`src/rtl/multicycle_controller_pkg.sv`:
```
// Shared definitions for the multicycle controller: state encoding,
// opcode constants, ALU/PC select codes and the control bundle.
package multicycle_controller_pkg;

  typedef enum logic [3:0] {
    S_FETCH   = 4'd0,
    S_DECODE  = 4'd1,
    S_MEMADR  = 4'd2,
    S_MEMRD   = 4'd3,
    S_MEMWB   = 4'd4,
    S_MEMWR   = 4'd5,
    S_EXEC    = 4'd6,
    S_RWB     = 4'd7,
    S_BRANCH  = 4'd8,
    S_ADDIEX  = 4'd9,
    S_ADDIWB  = 4'd10,
    S_JUMP    = 4'd11,
    S_ILLEGAL = 4'd12
  } state_t;

  localparam logic [5:0] OP_RTYPE = 6'b000000;
  localparam logic [5:0] OP_LW    = 6'b100011;
  localparam logic [5:0] OP_SW    = 6'b101011;
  localparam logic [5:0] OP_BEQ   = 6'b000100;
  localparam logic [5:0] OP_BNE   = 6'b000101;
  localparam logic [5:0] OP_ADDI  = 6'b001000;
  localparam logic [5:0] OP_J     = 6'b000010;

  localparam logic [1:0] ALUOP_ADD   = 2'b00;
  localparam logic [1:0] ALUOP_SUB   = 2'b01;
  localparam logic [1:0] ALUOP_FUNCT = 2'b10;

  localparam logic [1:0] PCSRC_ALU    = 2'b00;
  localparam logic [1:0] PCSRC_ALUOUT = 2'b01;
  localparam logic [1:0] PCSRC_JUMP   = 2'b10;

  localparam logic [1:0] SRCB_REG   = 2'b00;
  localparam logic [1:0] SRCB_FOUR  = 2'b01;
  localparam logic [1:0] SRCB_IMM   = 2'b10;
  localparam logic [1:0] SRCB_SHIFT = 2'b11;

  // One bundle of every datapath control, as produced by the decoder.
  typedef struct packed {
    logic       iord;
    logic       mem_read;
    logic       mem_write;
    logic       ir_write;
    logic       reg_dst;
    logic       memto_reg;
    logic       reg_write;
    logic       alu_src_a;
    logic [1:0] alu_src_b;
    logic [1:0] alu_op;
    logic [1:0] pc_source;
    logic       pc_write;
  } ctrl_t;

endpackage

```
`src/rtl/multicycle_output_decode.sv`:
```
// Combinational state-to-control decoder. Moore outputs from the state,
// except IRWrite/PCWrite in FETCH (MemReady) and PCWrite in BRANCH (Zero).
module multicycle_output_decode
  import multicycle_controller_pkg::*;
(
  input  state_t      state,
  input  logic [5:0]  opcode,
  input  logic        zero,
  input  logic        mem_ready,
  output ctrl_t       ctrl
);

  // Anything not named for a state stays at zero.
  always_comb begin
    ctrl = '0;
    case (state)
      S_FETCH: begin
        ctrl.mem_read  = 1'b1;
        ctrl.alu_src_b = SRCB_FOUR;
        ctrl.alu_op    = ALUOP_ADD;
        ctrl.pc_source = PCSRC_ALU;
        ctrl.ir_write  = mem_ready;
        ctrl.pc_write  = mem_ready;
      end
      S_DECODE: begin
        ctrl.alu_src_b = SRCB_SHIFT;
        ctrl.alu_op    = ALUOP_ADD;
      end
      S_MEMADR, S_ADDIEX: begin
        ctrl.alu_src_a = 1'b1;
        ctrl.alu_src_b = SRCB_IMM;
        ctrl.alu_op    = ALUOP_ADD;
      end
      S_MEMRD: begin
        ctrl.mem_read = 1'b1;
        ctrl.iord     = 1'b1;
      end
      S_MEMWB: begin
        ctrl.reg_write = 1'b1;
        ctrl.memto_reg = 1'b1;
      end
      S_MEMWR: begin
        ctrl.mem_write = 1'b1;
        ctrl.iord      = 1'b1;
      end
      S_EXEC: begin
        ctrl.alu_src_a = 1'b1;
        ctrl.alu_src_b = SRCB_REG;
        ctrl.alu_op    = ALUOP_FUNCT;
      end
      S_RWB: begin
        ctrl.reg_write = 1'b1;
        ctrl.reg_dst   = 1'b1;
      end
      S_BRANCH: begin
        ctrl.alu_src_a = 1'b1;
        ctrl.alu_src_b = SRCB_REG;
        ctrl.alu_op    = ALUOP_SUB;
        ctrl.pc_source = PCSRC_ALUOUT;
        ctrl.pc_write  = (opcode == OP_BNE) ? ~zero : zero;
      end
      S_ADDIWB: begin
        ctrl.reg_write = 1'b1;
      end
      S_JUMP: begin
        ctrl.pc_source = PCSRC_JUMP;
        ctrl.pc_write  = 1'b1;
      end
      default: ;
    endcase
  end

endmodule

```
`src/rtl/multicycle_controller.sv`:
```
// Multicycle MIPS-style control FSM with sticky illegal-opcode flag and a
// saturating retired-instruction counter. Controls are held at zero while
// in reset and for the first edge after release.
module multicycle_controller
  import multicycle_controller_pkg::*;
#(
  parameter int ALUOP_W         = 2,
  parameter int CNT_W           = 16,
  parameter int HALT_ON_ILLEGAL = 1
) (
  input  logic               Clk,
  input  logic               Rst,
  input  logic [31:0]        Instruction,
  input  logic               Zero,
  input  logic               MemReady,
  output logic               IorD,
  output logic               MemRead,
  output logic               MemWrite,
  output logic               IRWrite,
  output logic               RegDst,
  output logic               MemtoReg,
  output logic               RegWrite,
  output logic               ALUSrcA,
  output logic [1:0]         ALUSrcB,
  output logic [ALUOP_W-1:0] ALUOp,
  output logic [1:0]         PCSource,
  output logic               PCWrite,
  output logic               Illegal,
  output logic [3:0]         State,
  output logic [CNT_W-1:0]   InstrCount
);

  state_t           state;
  state_t           next_state;
  logic             run;
  logic             illegal;
  logic             retire;
  logic [5:0]       opcode_q;
  logic [CNT_W-1:0] count;
  ctrl_t            ctrl;
  ctrl_t            ctrl_g;
  logic             unused_bits;

  assign unused_bits = ^Instruction[25:0];

  // Next-state selection; retire marks a terminal state returning to FETCH.
  always_comb begin
    next_state = state;
    retire     = 1'b0;
    case (state)
      S_FETCH:  if (MemReady) next_state = S_DECODE;
      S_DECODE: begin
        case (Instruction[31:26])
          OP_RTYPE:      next_state = S_EXEC;
          OP_LW, OP_SW:  next_state = S_MEMADR;
          OP_BEQ, OP_BNE: next_state = S_BRANCH;
          OP_ADDI:       next_state = S_ADDIEX;
          OP_J:          next_state = S_JUMP;
          default:       next_state = S_ILLEGAL;
        endcase
      end
      S_MEMADR: next_state = (opcode_q == OP_SW) ? S_MEMWR : S_MEMRD;
      S_MEMRD:  if (MemReady) next_state = S_MEMWB;
      S_MEMWR: begin
        if (MemReady) begin
          next_state = S_FETCH;
          retire     = 1'b1;
        end
      end
      S_EXEC:   next_state = S_RWB;
      S_ADDIEX: next_state = S_ADDIWB;
      S_MEMWB, S_RWB, S_BRANCH, S_ADDIWB, S_JUMP: begin
        next_state = S_FETCH;
        retire     = 1'b1;
      end
      S_ILLEGAL: next_state = (HALT_ON_ILLEGAL != 0) ? S_ILLEGAL : S_FETCH;
      default:   next_state = S_FETCH;
    endcase
  end

  // State, opcode capture, sticky illegal flag and saturating counter.
  always_ff @(posedge Clk or negedge Rst) begin
    if (!Rst) begin
      state    <= S_FETCH;
      run      <= 1'b0;
      illegal  <= 1'b0;
      opcode_q <= '0;
      count    <= '0;
    end else if (!run) begin
      run <= 1'b1;
    end else begin
      state <= next_state;
      if (state == S_DECODE) opcode_q <= Instruction[31:26];
      if (state == S_ILLEGAL) illegal <= 1'b1;
      if (retire && (count != {CNT_W{1'b1}})) count <= count + 1'b1;
    end
  end

  multicycle_output_decode u_decode (
    .state     (state),
    .opcode    (opcode_q),
    .zero      (Zero),
    .mem_ready (MemReady),
    .ctrl      (ctrl)
  );

  assign ctrl_g     = run ? ctrl : '0;
  assign IorD       = ctrl_g.iord;
  assign MemRead    = ctrl_g.mem_read;
  assign MemWrite   = ctrl_g.mem_write;
  assign IRWrite    = ctrl_g.ir_write;
  assign RegDst     = ctrl_g.reg_dst;
  assign MemtoReg   = ctrl_g.memto_reg;
  assign RegWrite   = ctrl_g.reg_write;
  assign ALUSrcA    = ctrl_g.alu_src_a;
  assign ALUSrcB    = ctrl_g.alu_src_b;
  assign ALUOp      = ALUOP_W'(ctrl_g.alu_op);
  assign PCSource   = ctrl_g.pc_source;
  assign PCWrite    = ctrl_g.pc_write;
  assign Illegal    = illegal;
  assign State      = state;
  assign InstrCount = count;

endmodule
```
`config.mk`:
```
export PLATFORM = ihp-sg13g2
export DESIGN_NAME = multicycle_controller
export DESIGN_NICKNAME = d
export VERILOG_FILES = /design/src/rtl/multicycle_controller_pkg.sv /design/src/rtl/multicycle_output_decode.sv /design/src/rtl/multicycle_controller.sv
export SDC_FILE = /design/constraint.sdc
export NUM_CORES = 1
export LEC_CHECK = 0
export BUFFER_PORTS_ARGS = -buffer_cell sg13g2_buf_2
export CORE_MARGIN = 20
export CORE_UTILIZATION = 55
export CTS_BUF_LIST = sg13g2_buf_8
export DETAILED_ROUTE_END_ITERATION = 7
export PLACE_DENSITY = 0.9
export SLEW_MARGIN = 20
export SYNTH_ARGS = -nofsm -noshare
export SYNTH_HDL_FRONTEND = slang
export SYNTH_SLANG_ARGS = --single-unit
```
`constraint.sdc`:
```
create_clock -name Clk -period 3.22 [get_ports Clk]
set_clock_uncertainty 0.15 [all_clocks]
set_input_delay 0.322 -clock Clk [delete_from_list [all_inputs] [get_ports Clk]]
set_output_delay 0.322 -clock Clk [all_outputs]
set_load 0.005 [all_outputs]
```
* Yosys cells after proc, flatten, opt, wreduce, memory -nomap -nowiden
Cells that the tools add are included.
W data, S select, Z words.
** Word-level totals
- Logic and storage cells :: 66
- Output and inout bits :: 36
- Register bits :: 28
- Input port bits :: 36
** Operators by class
- Multiplexer cells :: 20
- Bitwise operators :: 1
- Reductions and logical operators :: 15
- Equal/unequal tests :: 24
- $add $sub $neg :: 1
** Operators by type and width (number)
- $pmux W4 S5 :: 2
- $pmux W4 S8 :: 1
- $eq A4 B4 Y1 const B :: 5
- $eq A6 B3 Y1 const B :: 3
- $eq A6 B6 Y1 const B :: 3
- $add A16 B1 Y16 const B :: 1
- $eq A4 B3 Y1 const B :: 4
- $ne A16 B16 Y1 const B :: 1
- $mux W15 :: 1
- $mux W4 :: 3
- $mux W1 :: 10
- $reduce_or A2 Y1 :: 5
- $pmux W3 S3 :: 1
- $eq A4 B2 Y1 const B :: 2
- $eq A6 B2 Y1 const B :: 1
- $eq A6 B4 Y1 const B :: 1
- $logic_not A6 Y1 :: 1
- $ne A2 B2 Y1 const B :: 3
- $reduce_and A2 Y1 :: 3
- $reduce_or A5 Y1 :: 1
- $eq A4 B1 Y1 const B :: 1
- $logic_not A4 Y1 :: 1
- $reduce_and A4 Y1 :: 1
- $reduce_or A4 Y1 :: 1
- other kinds (5) :: 5

* Longest topological paths before layout
Gate-level depths: netlist (run 1).
- Depth after elaboration :: 5
- Mapped depth :: 6
- Depth with buffers taken out :: 5

* By module
Synthesis (run 1) repeated with hierarchy kept, for this count alone.
** Second synthesis, totals
- Cell total of the unflattened synthesis :: 205
- Area total of the unflattened synthesis :: 3276.8 um^2
** By module, submodules not included
- multicycle_controller :: area an instance 2935.7 um^2, times used 1, seq. area each 1371.7 um^2, cells an instance 173
- multicycle_output_decode :: area an instance 341.1 um^2, times used 1, seq. area each 0.0 um^2, cells an instance 32

* Worst setup path after synthesis (run 1)
Ideal clock, no wire load.
- Path type :: reg2reg
- From :: register count[0] (netlist: InstrCount[0])
- To :: register count[10] (netlist: InstrCount[10])
- Clock period less this slack :: 1.436 ns
- Data required time :: 2.947 ns
- Setup time :: 0.123 ns
- Cell stages (with the launch flop) :: 6
- Arrival :: 1.163 ns
- Buffers on the path :: 0
- Setup slack :: 1.784 ns
- Cells stage by stage :: dfrbpq_1 > and4_2 > nand4_1 > nor4_2 > and4_1 > xor2_1
** Between the ends
- Word-level cells in the longest chain between the ends :: 3
- Elaborated cells on any way between the ends :: 4
- Classes of those cells :: add/sub: 1; eq/ne: 1; reduce/logical: 2
** RTL lines
- start: declaration :: RTL line multicycle_controller.sv:39 : logic [CNT_W-1:0] count;
- start signal: assignment :: RTL line multicycle_controller.sv:95 : if (retire && (count != {CNT_W{1'b1}})) count <= count + 1'b1;
- branches (longest 3 deep; another with $add A16 B1 Y16)
Several ways; the timed one is not identified.
A chain may end at the register's enable or synchronous reset.

* Final worst setup path (run 1)
- From :: register state[3] (netlist: State[3])
- To :: register count[3] (netlist: InstrCount[3])
** Between the ends
- Word-level cells in the longest chain between the ends :: 5
- Elaborated cells on any way between the ends :: 10
- Classes of those cells :: eq/ne: 6; mux: 1; reduce/logical: 3
** RTL lines
- start: declaration :: RTL line multicycle_controller.sv:33 : state_t state;
- start signal: assignment :: RTL line multicycle_controller.sv:92 : state <= next_state;
- $eq A4 B4 Y1 or $eq A4 B3 Y1 (tied branches) :: RTL line multicycle_controller.sv:50 : case (state)
- $reduce_or A5 Y1 :: RTL line multicycle_controller.sv:50
- $pmux W1 S2 (*) :: RTL line multicycle_controller.sv:50
- $logic_and A1 B1 Y1 (*) :: RTL line multicycle_controller.sv:95
- $reduce_and A2 Y1 (no source line) (*)
Every way passes the cells marked *; elsewhere a longest branch is shown, timed or not.

==> out/metrics.yaml, run 1 <==
detailed_routing:
  wl_metal3_um: 2470
  metal4_length_um: 53
  wl_per_cell_um: 23.7
  wl_metal2_um: 3030
  num_vias: 1403
  drc_errors: 0
  ant_nets: 0
  vias_per_cell: 5.97
  first_pass_iters: 4
  drt_iter0_drc: 57
  routed_wirelength_um: 5560
sta:
  tns_ns: 0
  min_period_ns: 1.68
  hold_violations: 0
  worst_pin_slew_ns: 0.447
  period_share: 0.523
  fin_hold_ws_ns: 0.139
  slew_violations: 0
  clock.fmax_mhz: 594
  slew-limit-headroom: 0.822
  finalSetupViolations: 0
  drv_fanout: 0
  rsz0062_at_grt: "no"
  fin_ws_ns: 1.54
grt:
  grt_pass1_vias: 1424
  grt_max_degree: 9
  antenna_found_initial: 0
  grt.overflow.total: 0
  grt_pass1_wl_um: 8860
  track_usage: 0.0610
power:
  finalPower_mw: 1.23
  pwr_density_cell_nw_per_um2: 352
  ir_drop_v: 0.00283
  p_leak_nw: 108
floorplan:
  taps: 0
  core-area_um2: 4960
  fp.dieW_um: 113
  rows: 18
  start_util: 0.597
  ios: 72
  die_area_um2: 12900
  die_h_um: 113
layout:
  mostFrequentLayoutCells: "buf_2, dfrbpq_1, nand2_1, a21oi_1, xnor2_1"
  nets: 273
  num_antenna_cells: 0
  syn_to_final_growth_pct: 17.7
  final_area_um2: 3490
  layout-drive-gt1-share: 0.226
  fin_util: 0.703
  layout_commonest_cell: "buf_2"
  fin_cells: 235
clock_network:
  insertion_delay_ns: 0.14
  cts.sink_count: 28
  clkTransAtPathRegs_ns: 0.03
  cts_hold_buf: 0
  ctsLongestPathBuffers: 2
  htreeDepth: 2
  cts_setup_buffers: 0
  cts_tree: "built"
  clock_tree.root_cell: "buf_8"
  postCtsResizedCells: 0
  cts_made_buffers: 5
hold_path:
  hp-class: "reg2reg"
  hold_end: "Illegal"
  min_from: "Illegal"
  holdPathStages: 1
synth:
  yosysWarnings: 1
  synth_cells: 183
  ys_ff_latch: 28
  synth_seq_area_share: 0.463
  syn_nets: 219
  synth_cell_types: 28
  syn_area_um2: 2960
  syn_area_per_cell_um2: 16.2
worst_setup_path:
  worstSetupEndpointType: "flip-flop"
  crit_fanout: 8
  rr_endpoint: "InstrCount[3]"
  arrival_ns: 1.56
  critical_path_class: "reg2reg"
  startpoint_type: "flip-flop"
  worstPathRequired_ns: 3.09
  r2r_slack_ns: 1.54
  reg2reg_depth: 5
  crit-reg2reg-launch: "State[3]"
placement:
  dpl.hpwl_um: 4480
  place_congestion: 0.492
  placed_cell_area_um2: 3370
  dp_slack_ns: 1.57
  dp_cells: 230
  port_buffers: 45
flow_run:
  drv_cap: 0
outcome:
  status: "finished, final reports clean"
==> sequential cells by signal, indices dropped and copies added (netlist names) <==
signal      count
Illegal         1
InstrCount     16
State           4
opcode_q        6
run             1
==> worst max path at each step <==
| stage | start | to | slack (ns) | depth (start not counted) |
|---|---|---|---|---|
| CTS | State[3] | InstrCount[3] | 1.56 | 5 |
| finish | State[3] | InstrCount[3] | 1.54 | 5 |
| floorplan | InstrCount[0] | InstrCount[10] | 1.78 | 5 |
| global route | State[3] | InstrCount[3] | 1.45 | 5 |
| detailed placement | State[3] | InstrCount[3] | 1.57 | 5 |
| global placement | State[3] | InstrCount[3] | 1.63 | 5 |
==> power by group <==
part	switching, mW	internal (mW)
registers	0.0635	0.596
clock network	0.0763	0.115
logic	0.193	0.185
==> metal layers <==
metal | vias up | share of wire | track usage
Metal3 | 13 | 0.44 | 0.0959
Metal2 | 624 | 0.54 | 0.155
Metal4 | 2 | 0.0095 | 0
Metal5 | - | 0.00072 | 0
Metal1 | 764 | - | -
==> worst max-delay path: stages (launching register included) <==
cell and delay (ns):
dfrbpq_1 0.26, nor2b_1 0.21, a22oi_1 0.20, nor3_1 0.42, nand4_1 0.21, xnor2_1 0.12
==> synth_stat cells <==
library cell  number  share of area
dfrbpq_1          28           0.46
nand2_1           17          0.042
a21oi_1           12          0.037
xnor2_1           12          0.059
nor2_1            11          0.027
nand2b_1           9          0.028
o21ai_1            9          0.028
inv_1              8          0.015
mux2_1             8          0.049
nand3_1            8          0.024
nand4_1            8          0.029
nor3_1             8          0.024
nor2b_1            7          0.021
buf_1              5          0.012
nor4_1             5          0.018
xor2_1             5          0.024
or2_1              4          0.012
a22oi_1            3          0.011
a21o_1             2         0.0086
and2_1             2         0.0061
and3_1             2         0.0086
and4_1             2         0.0098
nor4_2             2          0.015
or3_1              2         0.0086
and4_2             1         0.0055
buf_8              1         0.0080
nand3b_1           1         0.0043
tiehi              1         0.0024
==> kinds of logic after synthesis <==
logic type                count (synthesis)  synth area share
other                                     1           0.00245
DFF                                      28             0.463
AOI/OAI and AO/OA                        26            0.0838
muxes                                     8            0.0490
buffers and inverters                    14            0.0349
xor gates and xnor gates                 17            0.0832
and+or+nand+nor                          89             0.284
==> layout make-up <==
type | instances | area, um2
repair buffers | 53 | 466
inverters | 8 | 43.5
clock buffers | 5 | 118
flip-flops and latches | 28 | 1370
tie cells | 1 | 7.26
multi-input cells | 140 | 1480
fillers | 260 | 1480
Power figures use the tool's default switching activity.
==> inputs of run 2 (changes only) <==
--- a/config.mk
+++ b/config.mk
@@ -7,10 +7,10 @@
 export LEC_CHECK = 0
 export BUFFER_PORTS_ARGS = -buffer_cell sg13g2_buf_2
 export CORE_MARGIN = 20
-export CORE_UTILIZATION = 55
+export CORE_UTILIZATION = 51
 export CTS_BUF_LIST = sg13g2_buf_8
 export DETAILED_ROUTE_END_ITERATION = 7
-export PLACE_DENSITY = 0.9
+export PLACE_DENSITY = 0.84
 export SLEW_MARGIN = 20
 export SYNTH_ARGS = -nofsm -noshare
 export SYNTH_HDL_FRONTEND = slang
==> constraint.sdc (replaced) <==
create_clock -name Clk -period 1.7 [get_ports Clk]
set_clock_uncertainty 0.15 [all_clocks]
set_input_delay 0.17 -clock Clk [delete_from_list [all_inputs] [get_ports Clk]]
set_output_delay 0.17 -clock Clk [all_outputs]
set_load 0.005 [all_outputs]
==> out/metrics.yaml, run 2 (synthesis results as in run 1) <==
placement:
  place_congestion: 0.585  # +19%
  dp_cells: 235  # +2.2%
  dpl.hpwl_um: 4580  # +2.2%
  placed_cell_area_um2: 3410  # +1.1%
  port_buffers: 45  # unchanged
  dp_slack_ns: 0.162  # -1.40 ns
clock_network:
  cts.sink_count: 28  # unchanged
  clkTransAtPathRegs_ns: 0.03  # about the same
  clock_tree.root_cell: "buf_8"
  htreeDepth: 2  # unchanged
  cts_hold_buf: 0  # unchanged
  insertion_delay_ns: 0.14  # about the same
  cts_made_buffers: 5  # unchanged
  ctsLongestPathBuffers: 2  # unchanged
  cts_setup_buffers: 0  # unchanged
  postCtsResizedCells: 0  # unchanged
  cts_tree: "built"
power:
  finalPower_mw: 2.33  # +90%
  pwr_density_cell_nw_per_um2: 662  # +88%
  ir_drop_v: 0.00562  # +98%
  p_leak_nw: 142  # +31%
floorplan:
  rows: 19  # +1
  start_util: 0.544  # -0.0529
  fp.dieW_um: 116  # +2.5%
  die_h_um: 116  # +2.5%
  die_area_um2: 13500  # +5.0%
  ios: 72  # unchanged
  core-area_um2: 5450  # +9.7%
  taps: 0  # unchanged
sta:
  clock.fmax_mhz: 649  # +9.3%
  fin_ws_ns: 0.160  # -1.38 ns
  finalSetupViolations: 0  # unchanged
  slew-limit-headroom: 0.860  # +0.0381
  tns_ns: 0  # unchanged
  min_period_ns: 1.54  # -0.144 ns
  drv_fanout: 0  # unchanged
  fin_hold_ws_ns: 0.0956  # -0.0431 ns
  hold_violations: 0  # unchanged
  worst_pin_slew_ns: 0.351  # -0.0956 ns
  period_share: 0.906  # +0.383
  rsz0062_at_grt: "no"
  slew_violations: 0  # unchanged
grt:
  grt_pass1_vias: 1491  # +4.7%
  grt.overflow.total: 0  # unchanged
  antenna_found_initial: 0  # unchanged
  grt_pass1_wl_um: 9010  # +1.6%
  grtUsagemetal4: 0  # unchanged
  grt_max_degree: 9  # unchanged
  metal3_usage: 0.0904  # -0.00551
  busiest_layer: "Metal2"
  track_usage: 0.0573  # -0.00368
  globalRoutemetal2Util: 0.146  # -0.00974
worst_setup_path:
  crit-reg2reg-launch: "InstrCount[1]"
  critical_path_class: "reg2reg"
  worstPathRequired_ns: 1.58  # -1.51 ns
  crit_fanout: 6  # -2
  r2r_slack_ns: 0.16  # -1.38 ns
  startpoint_type: "flip-flop"
  reg2reg_depth: 5  # unchanged
  worstSetupEndpointType: "flip-flop"
  arrival_ns: 1.42  # -0.14 ns
  rr_endpoint: "InstrCount[14]"
hold_path:
  hp-class: "in2async"
detailed_routing:
  vias_per_cell: 5.98  # +0.15%
  ant_nets: 0  # unchanged
  drt_iter0_drc: 68  # +19%
  routed_wirelength_um: 5610  # +0.92%
  num_vias: 1435  # +2.3%
  first_pass_iters: 4  # unchanged
  wl_per_cell_um: 23.4  # -1.2%
  drc_errors: 0  # unchanged
layout:
  num_antenna_cells: 0  # unchanged
  largest_reg_flops: 16  # unchanged
  final_area_um2: 3530  # +1.0%
  layout_commonest_cell: "buf_2"
  nets: 278  # +1.8%
  syn_to_final_growth_pct: 18.9
  mostFrequentLayoutCells: "buf_2, dfrbpq_1, nand2_1, buf_1"
  fin_cells: 240  # +2.1%
  fin_util: 0.647  # -0.0556
  layout-drive-gt1-share: 0.221  # -0.00470
flow_run:
  drv_cap: 0  # unchanged
outcome:
  status: "finished, final reports clean"
-- run 2: changes by cell type in the layout (fill, tap and decap cells not counted) --
cell / before / now
buf_1: 8 / 13
-- run 2: final cells by class --
cell class                      instances  area, um2
Inverter                                8       43.5
Tie cell                                1       7.26
Sequential cell                        28       1370
Clock buffer                            5        118
Fill cell                             272       1920
Timing Repair Buffer                   58        503
Multi-Input combinational cell        140       1480
-- run 2: critical path: stages, from the launching register on --
cell	delay, ns
dfrbpq_1	0.24
and4_2	0.23
nand4_1	0.20
nor4_2	0.27
nand4_1	0.18
mux2_1	0.16
-- run 2: metal layers --
layer	vias to the layer above	share of wire	wire length (um)
Metal2	634	0.53	2990
Metal3	24	0.45	2530
Metal5	-	0	0
Metal1	777	-	-
Metal4	0	0.016	90
-- run 2: power breakdown --
group | internal (mW) | switching (mW)
clock network | 0.217 | 0.137
registers | 1.13 | 0.106
logic | 0.361 | 0.383
-- run 2: worst max-delay path by stage --
stage                  startpoint  cells past startpoint             end
detailed placement  InstrCount[1]                      5  InstrCount[14]
floorplan           InstrCount[0]                      5  InstrCount[10]
CTS                 InstrCount[1]                      5  InstrCount[14]
global placement    InstrCount[1]                      5  InstrCount[14]
finish              InstrCount[1]                      5  InstrCount[14]
global route        InstrCount[1]                      5  InstrCount[14]
